==> src/rtl/mips_pkg.sv <==
// Shared MIPS32 encoding constants, decoded-field bundle and format classifier.
// Pure definitions; no timing or flow-control behaviour.
package mips_pkg;

    localparam logic [5:0] OP_SPECIAL = 6'b000000;
    localparam logic [5:0] OP_REGIMM  = 6'b000001;
    localparam logic [5:0] OP_J       = 6'b000010;
    localparam logic [5:0] OP_JAL     = 6'b000011;
    localparam logic [5:0] OP_ADDIU   = 6'b001001;
    localparam logic [5:0] OP_LUI     = 6'b001111;
    localparam logic [5:0] OP_COP0    = 6'b010000;
    localparam logic [5:0] OP_COP1    = 6'b010001;
    localparam logic [5:0] OP_COP2    = 6'b010010;
    localparam logic [5:0] OP_COP3    = 6'b010011;

    localparam logic [1:0] IT_R   = 2'b00;
    localparam logic [1:0] IT_I   = 2'b01;
    localparam logic [1:0] IT_J   = 2'b10;
    localparam logic [1:0] IT_COP = 2'b11;

    localparam int OPC_LSB   = 26;
    localparam int RS_LSB    = 21;
    localparam int RT_LSB    = 16;
    localparam int RD_LSB    = 11;
    localparam int SA_LSB    = 6;
    localparam int FUNCT_LSB = 0;

    typedef struct packed {
        logic [5:0]  opcode;
        logic [4:0]  format;
        logic [5:0]  funct;
        logic [4:0]  rs;
        logic [4:0]  rt;
        logic [4:0]  rd;
        logic [15:0] imm;
        logic [25:0] offset;
        logic [4:0]  base;
        logic [4:0]  sa;
        logic [4:0]  bltz;
        logic [1:0]  i_type;
    } fields_t;

    // REGIMM and any undefined opcode fall through to I-type.
    function automatic logic [1:0] classify(input logic [5:0] op);
        logic [1:0] t;
        t = IT_I;
        case (op)
            OP_SPECIAL:                        t = IT_R;
            OP_J, OP_JAL:                      t = IT_J;
            OP_COP0, OP_COP1, OP_COP2, OP_COP3: t = IT_COP;
            default:                           t = IT_I;
        endcase
        return t;
    endfunction

endpackage

==> src/rtl/id_decoder.sv <==
// Combinational split of an instruction word into MIPS32 fields plus format class.
// Zero latency; no flow control.
module id_decoder
    import mips_pkg::*;
(
    input  logic [31:0] instr_i,
    output fields_t     fields_o
);

    always_comb begin
        fields_o        = '0;
        fields_o.opcode = instr_i[OPC_LSB +: 6];
        fields_o.format = instr_i[RS_LSB +: 5];
        fields_o.funct  = instr_i[FUNCT_LSB +: 6];
        fields_o.rs     = instr_i[RS_LSB +: 5];
        fields_o.rt     = instr_i[RT_LSB +: 5];
        fields_o.rd     = instr_i[RD_LSB +: 5];
        fields_o.imm    = instr_i[15:0];
        fields_o.offset = instr_i[25:0];
        fields_o.base   = instr_i[RS_LSB +: 5];
        fields_o.sa     = instr_i[SA_LSB +: 5];
        fields_o.bltz   = instr_i[RT_LSB +: 5];
        fields_o.i_type = classify(instr_i[OPC_LSB +: 6]);
    end

endmodule

==> src/rtl/id_stage.sv <==
// ID stage: decodes the IF instruction into the ID/EX register, 1-cycle latency.
// A halt from fetch or control loads a NOP bubble (pc still tracks); rs/rt read addresses are combinational.
module id_stage
    import mips_pkg::*;
(
    input  logic        clk,
    input  logic        reset,
    input  logic [31:0] instruction,
    input  logic [31:0] pc_in,
    input  logic        halt_fetch,
    input  logic        halt_control,
    output logic [5:0]  opcode,
    output logic [4:0]  format,
    output logic [5:0]  funct,
    output logic [4:0]  rs,
    output logic [4:0]  rt,
    output logic [4:0]  rd,
    output logic [15:0] imm,
    output logic [25:0] offset,
    output logic [4:0]  base,
    output logic [4:0]  sa,
    output logic [4:0]  bltz,
    output logic [31:0] pc_out,
    output logic        halt_out,
    output logic [1:0]  i_type,
    output logic [4:0]  rs_reg,
    output logic [4:0]  rt_reg
);

    fields_t     dec;
    fields_t     fields_d, fields_q;
    logic [31:0] pc_q;
    logic        halt_d, halt_q;

    id_decoder u_dec (
        .instr_i  (instruction),
        .fields_o (dec)
    );

    // An all-zero field bundle is exactly sll $0,$0,0 classified as R-type.
    always_comb begin
        halt_d   = halt_fetch | halt_control;
        fields_d = halt_d ? '0 : dec;
    end

    always_ff @(posedge clk or posedge reset) begin
        if (reset) begin
            fields_q <= '0;
            pc_q     <= '0;
            halt_q   <= 1'b0;
        end else begin
            fields_q <= fields_d;
            pc_q     <= pc_in;
            halt_q   <= halt_d;
        end
    end

    assign opcode   = fields_q.opcode;
    assign format   = fields_q.format;
    assign funct    = fields_q.funct;
    assign rs       = fields_q.rs;
    assign rt       = fields_q.rt;
    assign rd       = fields_q.rd;
    assign imm      = fields_q.imm;
    assign offset   = fields_q.offset;
    assign base     = fields_q.base;
    assign sa       = fields_q.sa;
    assign bltz     = fields_q.bltz;
    assign i_type   = fields_q.i_type;
    assign pc_out   = pc_q;
    assign halt_out = halt_q;

    assign rs_reg = instruction[RS_LSB +: 5];
    assign rt_reg = instruction[RT_LSB +: 5];

endmodule

==> config.mk <==
export PLATFORM = asap7
export DESIGN_NAME = id_stage
export DESIGN_NICKNAME = d
export VERILOG_FILES = /design/src/rtl/mips_pkg.sv /design/src/rtl/id_decoder.sv /design/src/rtl/id_stage.sv
export SDC_FILE = /design/constraint.sdc
export NUM_CORES = 1
export LEC_CHECK = 0
export BUFFER_PORTS_ARGS = -buffer_cell BUFx2_ASAP7_75t_R
export CAP_MARGIN = 20
export CORE_UTILIZATION = 39
export CORNER = BC
export CTS_CLUSTER_DIAMETER = 40
export DETAILED_ROUTE_END_ITERATION = 7
export PLACE_DENSITY = 0.81
export SLEW_MARGIN = 5
export SYNTH_ARGS = -nofsm -noshare
export SYNTH_HDL_FRONTEND = slang
export SYNTH_SLANG_ARGS = --single-unit
==> constraint.sdc <==
# times in ps, capacitances in fF
create_clock -name clk -period 110 [get_ports clk]
set_input_delay 5.5 -clock clk [delete_from_list [all_inputs] [get_ports clk]]
set_output_delay 5.5 -clock clk [all_outputs]
set_load 2 [all_outputs]
==> asap7_excerpts/config.mk <==
# Some lines of asap7/config.mk
# A value set with ?= is a default, which the design's own settings replace.
export DONT_USE_CELLS          = *x1p*_ASAP7* *xp*_ASAP7*
export DONT_USE_CELLS          += SDF* ICG*
export MIN_ROUTING_LAYER       ?= M2
export MIN_CLK_ROUTING_LAYER   ?= M4
export MAX_ROUTING_LAYER       ?= M7
==> asap7_excerpts/tech.lef <==
# Some lines of asap7/lef/asap7_tech_1x_201209.lef
LAYER M1
  TYPE ROUTING ;
  DIRECTION VERTICAL ;
  PITCH 0.036 ;
  WIDTH 0.018 ;
END M1
LAYER M2
  TYPE ROUTING ;
  DIRECTION HORIZONTAL ;
  WIDTH 0.018 ;
  PITCH 0.045 0.036 ;
END M2
LAYER M3
  TYPE ROUTING ;
  DIRECTION VERTICAL ;
  PITCH 0.036 ;
  WIDTH 0.018 ;
END M3
LAYER M4
  TYPE ROUTING ;
  DIRECTION HORIZONTAL ;
  PITCH 0.048 ;
  WIDTH 0.024 ;
END M4
LAYER M5
  TYPE ROUTING ;
  DIRECTION VERTICAL ;
  PITCH 0.048 ;
  WIDTH 0.024 ;
END M5
LAYER M6
  TYPE ROUTING ;
  DIRECTION HORIZONTAL ;
  PITCH 0.064 ;
  WIDTH 0.032 ;
END M6
LAYER M7
  TYPE ROUTING ;
  DIRECTION VERTICAL ;
  PITCH 0.064 ;
  WIDTH 0.032 ;
  TYPE ROUTING ;
  DIRECTION VERTICAL ;
END M7
# Some lines of asap7/lef/asap7sc7p5t_28_R_1x_220121a.lef
SITE asap7sc7p5t
  CLASS CORE ;
  SIZE 0.054 BY 0.270 ;
END asap7sc7p5t
==> asap7_excerpts/setRC.tcl <==
# Some lines of asap7/setRC.tcl
# kohm/um and fF/um, for estimates until the routed wires are extracted.
set_layer_rc -layer M2 -resistance 4.62311E-02 -capacitance 1.84542E-01
set_layer_rc -layer M3 -resistance 3.63251E-02 -capacitance 1.53955E-01
set_layer_rc -layer M4 -resistance 2.03083E-02 -capacitance 1.89434E-01
set_layer_rc -layer M5 -resistance 1.93005E-02 -capacitance 1.71593E-01
set_layer_rc -layer M6 -resistance 1.18619E-02 -capacitance 1.76146E-01
set_layer_rc -layer M7 -resistance 1.25311E-02 -capacitance 1.47030E-01
set_wire_rc -signal -resistance 3.23151E-02 -capacitance 1.73323E-01
set_wire_rc -clock -resistance 5.13971E-02 -capacitance 1.44549E-01
==> asap7_excerpts/cells.lib <==
/* Excerpt of the cell library that the flow read, with its values unchanged. Cells: for some kinds
   of gate, the type with the most total area after synthesis (run 1). It also covers part of the
   worst setup path after layout (run 1). Some of that path's arcs have their delay table, with only
   the index points near the path's slews and loads. Units and nominal conditions, the same in each
   file, are given once. Everything else is left out. */
/* asap7/lib/NLDM/asap7sc7p5t_INVBUF_RVT_FF_nldm_220122.lib.gz */
library (asap7sc7p5t_INVBUF_RVT_FF_nldm_211120) {
  delay_model : table_lookup;
  capacitive_load_unit (1,ff);
  leakage_power_unit : "1pW";
  time_unit : "1ps";
  voltage_unit : "1V";
  input_threshold_pct_fall : 50;
  input_threshold_pct_rise : 50;
  nom_temperature : 0;
  nom_voltage : 0.77;
  output_threshold_pct_fall : 50;
  output_threshold_pct_rise : 50;
  slew_lower_threshold_pct_fall : 10;
  slew_lower_threshold_pct_rise : 10;
  slew_upper_threshold_pct_fall : 90;
  slew_upper_threshold_pct_rise : 90;
  operating_conditions (PVT_0P77V_0C) {
    process : 1;
    temperature : 0;
    voltage : 0.77;
  }
  lu_table_template (delay_template_7x7_x1) {
    variable_1 : input_net_transition;
    variable_2 : total_output_net_capacitance;
  }
  cell (BUFx2_ASAP7_75t_R) {
    area : 0.0729;
    leakage_power () {
      value : 86.9786;
    }
    pin (Y) {
      direction : output;
      function : "A";
      max_capacitance : 92.16;
      timing () {
        related_pin : "A";
        timing_sense : positive_unate;
        timing_type : combinational;
        cell_rise (delay_template_7x7_x1) {
          index_1 ("10, 20, 40");
          index_2 ("1.44, 2.88");
          values ( \
            "14.375, 16.6819", \
            "17.1077, 19.4002", \
            "20.8177, 23.184" \
          );
        }
      }
    }
    pin (A) {
      direction : input;
      capacitance : 0.577042;
    }
  }
  cell (INVx1_ASAP7_75t_R) {
    area : 0.04374;
    leakage_power () {
      value : 32.6162;
    }
    pin (Y) {
      direction : output;
      function : "!A";
      max_capacitance : 46.08;
    }
    pin (A) {
      direction : input;
      capacitance : 0.683716;
    }
  }
  cell (INVx2_ASAP7_75t_R) {
    area : 0.05832;
    pin (Y) {
      direction : output;
      function : "!A";
      max_capacitance : 92.16;
      timing () {
        related_pin : "A";
        timing_sense : negative_unate;
        timing_type : combinational;
        cell_rise (delay_template_7x7_x1) {
          index_1 ("10, 20, 40");
          index_2 ("2.88, 5.76");
          values ( \
            "8.52927, 12.3304", \
            "11.2629, 15.8389", \
            "14.9511, 21.1601" \
          );
        }
      }
    }
    pin (A) {
      direction : input;
      capacitance : 1.32045;
    }
  }
}
/* asap7/lib/NLDM/asap7sc7p5t_SIMPLE_RVT_FF_nldm_211120.lib.gz */
library (asap7sc7p5t_SIMPLE_RVT_FF_nldm_250407) {
  cell (AND2x2_ASAP7_75t_R) {
    area : 0.08748;
    cell_leakage_power : 91.3895;
    leakage_power () {
      value : 91.3895;
    }
    pin (Y) {
      direction : output;
      function : "(A * B)";
      max_capacitance : 92.16;
    }
    pin (A) {
      direction : input;
      capacitance : 0.565527;
    }
    pin (B) {
      direction : input;
      capacitance : 0.577011;
    }
  }
  cell (NOR2x2_ASAP7_75t_R) {
    area : 0.1458;
    cell_leakage_power : 91.7483;
    leakage_power () {
      value : 91.7483;
    }
    pin (Y) {
      direction : output;
      function : "(!A * !B)";
      max_capacitance : 92.16;
    }
    pin (A) {
      direction : input;
      capacitance : 2.10831;
    }
    pin (B) {
      direction : input;
      capacitance : 2.22658;
    }
  }
}
/* asap7/lib/NLDM/asap7sc7p5t_SEQ_RVT_FF_nldm_220123.lib */
library (asap7sc7p5t_SEQ_RVT_FF_nldm_220123) {
  lu_table_template (delay_template_7x7) {
    variable_1 : input_net_transition;
    variable_2 : total_output_net_capacitance;
  }
  cell (DFFASRHQNx1_ASAP7_75t_R) {
    area : 0.37908;
    leakage_power () {
      value : 190.671;
    }
    pin (QN) {
      direction : output;
      function : "IQN";
      max_capacitance : 46.08;
      timing () {
        related_pin : "CLK";
        timing_sense : non_unate;
        timing_type : rising_edge;
        cell_fall (delay_template_7x7) {
          index_1 ("10, 20, 40, 80");
          index_2 ("1.44, 2.88, 5.76");
          values ( \
            "41.9779, 48.2945, 57.9249", \
            "44.7739, 51.0991, 60.73", \
            "48.9207, 55.2367, 64.8754", \
            "54.4289, 60.7485, 70.3828" \
          );
        }
      }
    }
    pin (CLK) {
      direction : input;
      capacitance : 0.503152;
    }
    pin (D) {
      direction : input;
      capacitance : 0.623429;
    }
    pin (RESETN) {
      direction : input;
      capacitance : 0.802909;
    }
    pin (SETN) {
      direction : input;
      capacitance : 1.16446;
    }
    ff (IQN,IQNN) {
      clear : "!SETN";
      clocked_on : "CLK";
      next_state : "!D";
      preset : "!RESETN";
    }
  }
}
; ---- Use of the excerpt's cells after synthesis (run 1)
[synth_cells_by_type]
columns = cell, count, total_area_um2
row1 = DFFASRHQNx1, 67, 25.398
row2 = BUFx2, 67, 4.884
row3 = INVx1, 71, 3.106
row4 = AND2x2, 32, 2.799
row5 = NOR2x2, 1, 0.146
row6 = other types (6), 8, 0.875
row7 = total, 246, 37.208

; ---- Cell delays on the worst setup path of the routed design (run 1)
; With extracted wires. A load is pins plus wire; the timer also models wire resistance, so a delay can differ from the table's value at that load.
[layout_launch]
kind = flip-flop to output port
launch_clock_arrival_ps = 45.1
[layout_arcs]
columns = cell, pins, edge_in_out, input_wire_delay_ps, input_slew_ps, load_fF, cell_delay_ps, out_arrival_ps
row1 = DFFASRHQNx1, CLK->QN, rise->fall, 0.0, 25.6, 1.65, 46.7, 91.8
row2 = INVx2, A->Y, fall->rise, 0.2, 20.5, 3.06, 11.5, 103.6
row3 = BUFx2, A->Y, rise->rise, 0.3, 14.3, 2.25, 16.8, 120.7
[layout_capture]
t_arrival_ps = 120.9
required_time_ps = 104.5
slack_ps = -16.4

==> impl_metrics.env, run 1 <==
export IMPL_hold_path_class="in2reg"
export IMPL_power_mw=1.77
export IMPL_synth_adder_area_share_pct=0
export IMPL_tritoncts="built"
export IMPL_cts_num_sinks=67
export IMPL_detail_route_wl_per_cell_um=1.55
export IMPL_hold_violations=0
export IMPL_post_synth_and_or_nand_nor_area_fraction_pct=8.15
export IMPL_design_final_nets=753
export IMPL_reg_clk_slew_reported_paths_ps=27
export IMPL_route_m3_wl_um=655
export IMPL_crit_fanout=4
export IMPL_critical_path_cell_chain="INVx2 > BUFx2"
export IMPL_cp_slowest_stage_delay_ps=47
export IMPL_grt_start_max_net_pins=68
export IMPL_first_pass_grt_wire_length_mm=1.49
export IMPL_post_synth_xor_area_fraction_pct=0
export IMPL_firstDrtPassIters=2
export IMPL_clk_root_buffer_cell="BUFx2_ASAP7_75t_R"
export IMPL_number_of_vias_after_detailed_routing=3624
export IMPL_combinational_family_with_the_most_area_after_synthesis="buffers and inverters"
export IMPL_wl_m2_um=271
export IMPL_grt_total_usage_pct=8.59
export IMPL_worstPathArrival_ps=121
export IMPL_start_util_pct=40.5
export IMPL_cp_start_kind="register"
export IMPL_layout_area_overhead_vs_synth_pct=93.8
export IMPL_post_dp_hpwl_um=692
export IMPL_final_core_util_pct=78.5
export IMPL_die_width_um=11.8
export IMPL_synth_area_per_cell_um2=0.151
export IMPL_synth_compound_area_share_pct=0.823
export IMPL_final_setup_worst_slack_ps=-16.4
export IMPL_timing_worst_setup_path_type="reg2out"
export IMPL_post_synth_num_cell_types=11
export IMPL_die_h_um=11.8
export IMPL_fillers=364
export IMPL_drv_max_cap_violation_count=0
export IMPL_dieArea_um2=138
export IMPL_failed_checks="setup timing"
export IMPL_maxClockFrequency_mhz=7910
export IMPL_max_vdd_ir_drop_mv=8.62
export IMPL_postSynthCellCount=246
export IMPL_ys_warnings_count=1
export IMPL_core_um2=91.9
export IMPL_worstPathRequired_ps=105
export IMPL_most_frequent_cells_in_the_layout="BUFx2_ASAP7_75t_R, BUFx3_ASAP7_75t_R, DFFASRHQNx1_ASAP7_75t_R, TIEHIx1_ASAP7_75t_R, INVx1_ASAP7_75t_R"
export IMPL_cts_buffers_inserted=9
export IMPL_port_buffer_count=201
export IMPL_final_period_utilization_pct=115
export IMPL_drv_slew=0
export IMPL_place_gp_congestion=0.540
export IMPL_power_per_cell_area_nw_per_um2=24500
export IMPL_via_per_inst=4.77
export IMPL_ys_ff_latch=67
export IMPL_m4_wirelength_um=120
export IMPL_route_final_wire_length_mm=1.18
export IMPL_cts_max_level=3
export IMPL_io_pins=202
export IMPL_finalCriticalPeriod_ps=126
export IMPL_num_antenna_cells=0
export IMPL_route_detailed_drc=0
export IMPL_post_route_cells_drive_above_1_share_pct=73.8
export IMPL_row_count=35
export IMPL_synthesis_area_um2=37.2
export IMPL_headroom_to_the_max_slew_limit_pct=73.3
export IMPL_status="complete, but fails checks"
export IMPL_timing_worst_slew_pin_value_ps=85.4
export IMPL_rsz_0062_raised_after_global_routing="yes"
export IMPL_ys_seq_area_share_pct=68.3
export IMPL_cellLeakagePower_nw=36.9
export IMPL_layout_cells_most_common="BUFx2_ASAP7_75t_R"
export IMPL_clk_path_buf_depth=2
export IMPL_drt_first_iter_violations=60
export IMPL_end_kind="primary output"
export IMPL_grt_pass1_vias=3352
export IMPL_final_setup_viol_count=124
export IMPL_final_antenna_net_count=0
export IMPL_cp_slowest_cell="DFFASRHQNx1_ASAP7_75t_R"
export IMPL_grt_ovfl_total=0
[repair_timing]
| action | CTS | global route |
|---|---|---|
| gates resized for setup | 125 | 23 |
| endpoints found under the setup margin | 124 | 124 |
| endpoints found under the hold margin | 134 | 119 |
| pin swaps | 0 | 0 |
| hold buffers | 109 | 120 |
| setup buffers | 0 | 0 |
| gates cloned | 0 | 0 |
[worst max-delay path, delay by kind of cell, from the launching register on]
family / cells / cell delay [ps]
buffers and inverters: 2 / 28
flip-flops: 1 / 47
[registers in the layout, indices dropped and copies added, names as in the netlist]
| register | flops |
|---|---|
| offset | 14 |
| bltz | 4 |
| i_type | 2 |
| halt_out | 1 |
| base | 4 |
| opcode | 6 |
| sa | 4 |
| pc_out | 32 |
[where the power goes]
group	switching (mW)	internal, mW
combinational	0.210	0.293
sequential	0.0165	0.688
clock	0.351	0.212
[kinds of logic (layout without fill, tap and decap cells)]
kind of cell | Yosys count | in the layout
buffers and inverters | 141 | 519
DFF | 67 | 67
and+or+nand+nor | 34 | 34
AOI/OAI and AO/OA | 3 | 3
other | 1 | 67
[per-stage QoR]
stage | hold slack [ps] | TNS, ps | cell area, um2 | worst slack, ps | std cells
floorplan | -4.47 | 0 | 40.1 | 34.5 | 312
global placement | 6.56 | 0 | 51.8 | 21.0 | 515
detailed placement | 6.66 | 0 | 51.8 | 20.4 | 515
CTS | -31.3 | -1393 | 62.9 | -15.0 | 640
global route | 0.515 | -1993 | 72.1 | -21.8 | 760
finish | 2.99 | -1255 | 72.1 | -16.4 | 760
[final timing paths]
kind | start | cells after the start | slack, ps | end
worst max-delay path | base[3]$_DFF_PP0_ | 2 | -16 | offset[24]
worst min-delay path | instruction[30] | 4 | 3 | i_type[1]$_DFF_PP0_
max in group asynchronous | reset | 5 | 77 | offset[2]$_DFF_PP0_
min in group asynchronous | reset | 5 | 4 | pc_out[2]$_DFF_PP0_
[metal layers]
metal  global-route usage, %  vias up  part of all wire, %
M7                         0        -                    0
M6                         0        0                    0
M5                      6.02        0                   11
M4                      4.71      140                   10
M3                      19.4      284                   56
M2                      12.0     1785                   23
M1                         -     1415                    -
[final cells by class]
class / count / area (um2) / share of cell area (%)
clock buffers: 11 / 0.962 / 1.33
clock inverters: 5 / 0.437 / 0.607
inverters: 71 / 3.48 / 4.83
multi-input cells: 37 / 3.34 / 4.63
flip-flops and latches: 67 / 25.4 / 35.2
well taps: 70 / 2.04 / 2.83
tie cells: 67 / 2.93 / 4.06
repair buffers: 432 / 33.5 / 46.5
[synthesized netlist by cell type]
cell	n	share of area (%)
INVx1_ASAP7_75t_R	71	8.3
OA21x2_ASAP7_75t_R	1	0.27
BUFx2_ASAP7_75t_R	67	13
TIEHIx1_ASAP7_75t_R	1	0.12
OR3x1_ASAP7_75t_R	1	0.24
OA211x2_ASAP7_75t_R	1	0.31
BUFx6f_ASAP7_75t_R	3	1.2
AND2x2_ASAP7_75t_R	32	7.5
DFFASRHQNx1_ASAP7_75t_R	67	68
AO21x1_ASAP7_75t_R	1	0.24
NOR2x2_ASAP7_75t_R	1	0.39
(Power assumes the default switching activity.)
==> run 2: changes to the inputs <==
- CORE_UTILIZATION: 39 -> 43
- PLACE_DENSITY: 0.81 -> 0.84
- TNS_END_PERCENT: default -> 30
- clock period: 110 -> 140 ps (I/O delays scaled with it)
==> run 2 against run 1 <==
Compared with the run above: the flow now finishes without violations; combinational power is 26% lower; sequential share of layout area is 0.96 points higher; routed wire length is 4.0% higher; first-iteration DRC count is 6.7% lower; flip-flop and latch count stayed put; cell count stayed put; critical path depth stayed put; worst setup slack better by 23 ps; global-route usage is 0.76 points higher.
==> impl_metrics.env, run 2 (synthesis gave the netlist of run 1 again) <==
export IMPL_status="complete, no violations"
export IMPL_route_detailed_drc=0
export IMPL_timing_worst_slew_pin_value_ps=83.0
export IMPL_cts_num_sinks=67
export IMPL_cp_start_kind="register"
export IMPL_post_dp_hpwl_um=706
export IMPL_hold_violations=0
export IMPL_global_route_peak_usage_layer="M3"
export IMPL_final_period_utilization_pct=95.1
export IMPL_grt_use_m2_pct=13.4
export IMPL_number_of_vias_after_detailed_routing=3726
export IMPL_place_gp_congestion=0.543
export IMPL_rsz_0062_raised_after_global_routing="no"
export IMPL_tritoncts="built"
export IMPL_hold_path_class="in2reg"
export IMPL_fillers=326
export IMPL_power_per_cell_area_nw_per_um2=19700
export IMPL_end_kind="primary output"
export IMPL_min_to="pc_out[10]$_DFF_PP0_"
export IMPL_max_vdd_ir_drop_mv=7.18
export IMPL_cp_slowest_stage_delay_ps=47
export IMPL_final_antenna_net_count=0
export IMPL_row_count=34
export IMPL_hold_depth=5
export IMPL_port_buffer_count=201
export IMPL_drv_slew=0
export IMPL_num_antenna_cells=0
export IMPL_via_per_inst=4.90
export IMPL_grt_ovfl_total=0
export IMPL_largest_register_ffs=32
export IMPL_dieArea_um2=128
export IMPL_globalRoutem4Util_pct=4.94
export IMPL_final_seq_area_um2=25.4
export IMPL_post_cts_repair_setup_buffers=0
export IMPL_clk_root_buffer_cell="BUFx2_ASAP7_75t_R"
export IMPL_headroom_to_the_max_slew_limit_pct=74.1
export IMPL_cts_buffers_inserted=9
export IMPL_power_mw=1.39
export IMPL_grt_start_max_net_pins=40
export IMPL_route_final_wire_length_mm=1.22
export IMPL_post_route_cells_drive_above_1_share_pct=70.2
export IMPL_worstPathRequired_ps=133
export IMPL_cts_max_level=3
export IMPL_reg_clk_slew_reported_paths_ps=32
export IMPL_timing_worst_setup_path_type="reg2out"
export IMPL_clk_path_buf_depth=2
export IMPL_worst_path_dominant_cell_family="flip-flops"
export IMPL_first_pass_grt_wire_length_mm=1.45
export IMPL_core_um2=84.8
export IMPL_layout_cells_most_common="BUFx2_ASAP7_75t_R"
export IMPL_crit_fanout=3
export IMPL_design_final_nets=755
export IMPL_critical_path_cell_chain="INVx1 > BUFx2"
export IMPL_start_util_pct=43.9
export IMPL_grt_pass1_vias=3258
export IMPL_grt_total_usage_pct=9.35
export IMPL_die_h_um=11.3
export IMPL_firstDrtPassIters=2
export IMPL_final_setup_viol_count=0
export IMPL_most_frequent_cells_in_the_layout="BUFx2_ASAP7_75t_R, INVx1_ASAP7_75t_R, DFFASRHQNx1_ASAP7_75t_R, TIEHIx1_ASAP7_75t_R, AND2x2_ASAP7_75t_R"
export IMPL_finalCriticalPeriod_ps=133
export IMPL_worst_hold_startpoint="pc_in[10]"
export IMPL_cellLeakagePower_nw=33.4
export IMPL_layout_area_overhead_vs_synth_pct=88.7
export IMPL_die_width_um=11.3
export IMPL_maxClockFrequency_mhz=7510
export IMPL_grt_util_m3_pct=21.0
export IMPL_cp_slowest_cell="DFFASRHQNx1_ASAP7_75t_R"
export IMPL_worstPathArrival_ps=126
export IMPL_path_buf_inv=2
export IMPL_multiInputGateArea_um2=3.34
export IMPL_setup_total_negative_slack_ps=0
export IMPL_drv_max_cap_violation_count=0
export IMPL_detail_route_wl_per_cell_um=1.61
export IMPL_drt_first_iter_violations=56
export IMPL_io_pins=202
==> run 2: changes by cell type in the layout (fill, tap and decap cells not counted), sizes merged <==
cell / previous run / this run
BUF: 443 / 444
CKINVDC: 0 / 1
==> run 2: cell type report <==
cell class              count  area share (%)
inverters                  71            4.44
well taps                  68            2.82
repair buffers            434            45.3
multi-input cells          37            4.76
flip-flops and latches     67            36.2
clock inverters             6            1.08
clock buffers              10            1.27
tie cells                  67            4.17
==> run 2: layer usage <==
layer  vias to the layer above  wire length, um
M7                           -                0
M5                           0              117
M2                        1850              302
M1                        1419                -
M4                         122              150
M3                         335              651
M6                           0                0
==> run 2: how the worst max path moves through the flow <==
stage / cells past startpoint / end / slack, ps / start
2_1_floorplan: 1 / base[0]$_DFF_PP0_ / 14 / reset
3_3_place_gp: 3 / i_type[1]$_DFF_PP0_ / 36 / halt_fetch
3_5_place_dp: 3 / i_type[1]$_DFF_PP0_ / 35 / halt_fetch
4_1_cts: 2 / offset[22] / 8 / base[1]$_DFF_PP0_
5_1_grt: 2 / offset[11] / 1 / offset[11]$_DFF_PP0_
6_report: 2 / imm[11] / 7 / offset[11]$_DFF_PP0_
==> run 2: power breakdown <==
group	switching, mW	internal (mW)	total (mW)
logic	0.165	0.209	0.374
clock network	0.294	0.166	0.460
registers	0.0108	0.541	0.551
==> run 2: stage by stage <==
| step | setup WS (ps) | util, % | std cells | area, um2 | hold WS [ps] |
|---|---|---|---|---|---|
| finish | 6.88 | 82.8 | 760 | 70.2 | 1.57 |
| global route | 1.17 | 82.8 | 760 | 70.2 | -0.574 |
| CTS | 8.16 | 72.3 | 638 | 61.3 | -29.9 |
| detailed placement | 35.0 | 61.0 | 513 | 51.7 | 8.12 |
| global placement | 36.3 | 61.0 | 513 | 51.7 | 8.07 |
| floorplan | 13.7 | - | 312 | 40.1 | -2.97 |
==> run 2: timing repair <==
action,CTS,global route
hold endpoints to repair,134,119
hold buffers,109,122
resized for setup,0,0
==> run 3: changes to the inputs <==
--- a/constraint.sdc
+++ b/constraint.sdc
@@ -4,2 +4,2 @@
 set_output_delay 7 -clock clk [all_outputs]
-set_load 2 [all_outputs]
+set_load 5 [all_outputs]
==> run 3 against run 2 <==
Compared with the run above: routed wire length about the same; die area unchanged; core utilization barely moved; critical endpoint unchanged; largest cell class unchanged.
==> impl_metrics.env, run 3 (synthesis gave the netlist of run 1 again) <==
export IMPL_power_net_switching_mw=0.541
export IMPL_cts_num_sinks=67
export IMPL_min_to="pc_out[10]$_DFF_PP0_"
export IMPL_switching_share_pct=37.1
export IMPL_firstDrtPassIters=2
export IMPL_wl_m2_um=300
export IMPL_cp_slowest_cell="DFFASRHQNx1_ASAP7_75t_R"
export IMPL_top_layer_used="M5"
export IMPL_cellLeakagePower_nw=33.4
export IMPL_die_h_um=11.3
export IMPL_io_pins=202
export IMPL_clk_path_buf_depth=2
export IMPL_first_pass_grt_wire_length_mm=1.45
export IMPL_route_m3_wl_um=652
export IMPL_maxClockFrequency_mhz=7270
export IMPL_post_route_cells_drive_above_1_share_pct=70.4
export IMPL_cp_slowest_stage_delay_ps=47
export IMPL_fillers=327
export IMPL_row_count=34
export IMPL_critical_path_cell_chain="INVx1 > BUFx2"
export IMPL_final_setup_viol_count=0
export IMPL_drv_max_cap_violation_count=0
export IMPL_layout_area_overhead_vs_synth_pct=88.7
export IMPL_clk_root_buffer_cell="BUFx2_ASAP7_75t_R"
export IMPL_core_um2=84.8
export IMPL_final_antenna_net_count=0
export IMPL_route_final_wire_length_mm=1.22
export IMPL_finalCriticalPeriod_ps=138
export IMPL_drv_slew=0
export IMPL_headroom_to_the_max_slew_limit_pct=74.1
export IMPL_worst_hold_slack_ps=1.58
export IMPL_most_frequent_cells_in_the_layout="BUFx2_ASAP7_75t_R, INVx1_ASAP7_75t_R, DFFASRHQNx1_ASAP7_75t_R, TIEHIx1_ASAP7_75t_R, AND2x2_ASAP7_75t_R"
export IMPL_power_mw=1.46
export IMPL_reg_clk_slew_reported_paths_ps=32
export IMPL_num_antenna_cells=0
export IMPL_dpl_cell_area_um2=51.7
export IMPL_timing_worst_slew_pin_value_ps=82.9
export IMPL_m4_wirelength_um=152
export IMPL_port_buffer_count=201
export IMPL_cts_buffers_inserted=9
export IMPL_cts_max_level=3
export IMPL_hold_violations=0
export IMPL_hold_path_class="in2reg"
export IMPL_route_detailed_drc=0
export IMPL_design_final_nets=755
export IMPL_power_internal_mw=0.917
export IMPL_detail_route_wl_per_cell_um=1.61
export IMPL_p_seq_share_pct=37.8
export IMPL_grt_total_usage_pct=9.35
export IMPL_p_comb_share_pct=30.6
export IMPL_crit_fanout=3
export IMPL_tritoncts="built"
export IMPL_final_period_utilization_pct=98.3
export IMPL_grt_ovfl_total=0
export IMPL_dieArea_um2=128
export IMPL_worstPathRequired_ps=133
export IMPL_grt_pass1_vias=3258
export IMPL_setup_total_negative_slack_ps=0
export IMPL_layout_cells_most_common="BUFx2_ASAP7_75t_R"
export IMPL_start_util_pct=43.9
export IMPL_worstPathArrival_ps=131
export IMPL_max_vdd_ir_drop_mv=7.30
export IMPL_number_of_vias_after_detailed_routing=3726
export IMPL_status="complete, no violations"
export IMPL_final_core_util_pct=82.8
export IMPL_place_gp_congestion=0.543
export IMPL_power_per_cell_area_nw_per_um2=20800
export IMPL_hold_depth=5
export IMPL_share_clk_of_total_power_pct=31.6
export IMPL_drt_first_iter_violations=56
export IMPL_timing_worst_setup_path_type="reg2out"
export IMPL_cp_start_kind="register"
export IMPL_post_dp_hpwl_um=706
export IMPL_via_per_inst=4.90
export IMPL_rsz_0062_raised_after_global_routing="yes"
export IMPL_largest_register_ffs=32
export IMPL_worst_hold_startpoint="pc_in[10]"
export IMPL_die_width_um=11.3
export IMPL_grt_start_max_net_pins=40
export IMPL_end_kind="primary output"
export IMPL_finish_instance_area_um2=70.2
-- run 3: cell types whose count changed in the layout (fill, tap and decap cells not counted) --
cell,delta
INVx2_ASAP7_75t_R,+1
INVx1_ASAP7_75t_R,-1
-- run 3: repair_timing --
item                       in CTS  in global routing
gates resized for setup         0                  1
hold buffers                  109                122
setup buffers                   0                  0
setup endpoints to repair       0                 11
hold endpoints to repair      134                119
-- run 3: how the worst max path moves through the flow --
stage / depth (start not counted) / slack [ps] / end / startpoint
floorplan: 1 / 14 / base[0]$_DFF_PP0_ / reset
CTS: 2 / 4 / offset[22] / base[1]$_DFF_PP0_
finish: 2 / 2 / imm[11] / offset[11]$_DFF_PP0_
detailed placement: 3 / 35 / i_type[1]$_DFF_PP0_ / halt_fetch
global route: 2 / -3 / offset[11] / offset[11]$_DFF_PP0_
global placement: 3 / 36 / i_type[1]$_DFF_PP0_ / halt_fetch
-- run 3: final cells by class --
| class | instances | area, um2 | area share, % |
|---|---|---|---|
| timing repair buffer | 434 | 31.8 | 45.3 |
| tap | 68 | 1.98 | 2.82 |
| clock inverter | 6 | 0.758 | 1.08 |
| clock buffer | 10 | 0.889 | 1.27 |
| tie | 67 | 2.93 | 4.17 |
| inverter | 71 | 3.13 | 4.46 |
| sequential | 67 | 25.4 | 36.2 |
| multi-input combinational | 37 | 3.34 | 4.75 |
-- run 3: power by group through the flow --
stage	sequential, mW	combinational (mW)	clock (mW)
global placement	0.566	0.299	0
finish	0.552	0.446	0.460
global route	0.553	0.462	0.481
floorplan	0.567	0.208	0
CTS	0.550	0.365	0.455
detailed placement	0.566	0.301	0
-- run 3: layer usage --
metal  vias to the layer above  track usage, %
M3                         339            21.0
M2                        1846            13.4
M7                           -               0
M5                           0            6.60
M4                         122            4.94
M1                        1419               -
M6                           0               0
-- run 3: critical path: cells and delay by family, from the launching register on --
kind / cells / cell delay [ps]
buffers and inverters: 2 / 36
DFF: 1 / 47
-- run 3: through the flow --
step                setup WS (ps)  cells
global placement             36.3    513
finish                       2.40    760
CTS                          3.69    638
floorplan                    13.7    312
detailed placement           35.0    513
global route                -3.31    760
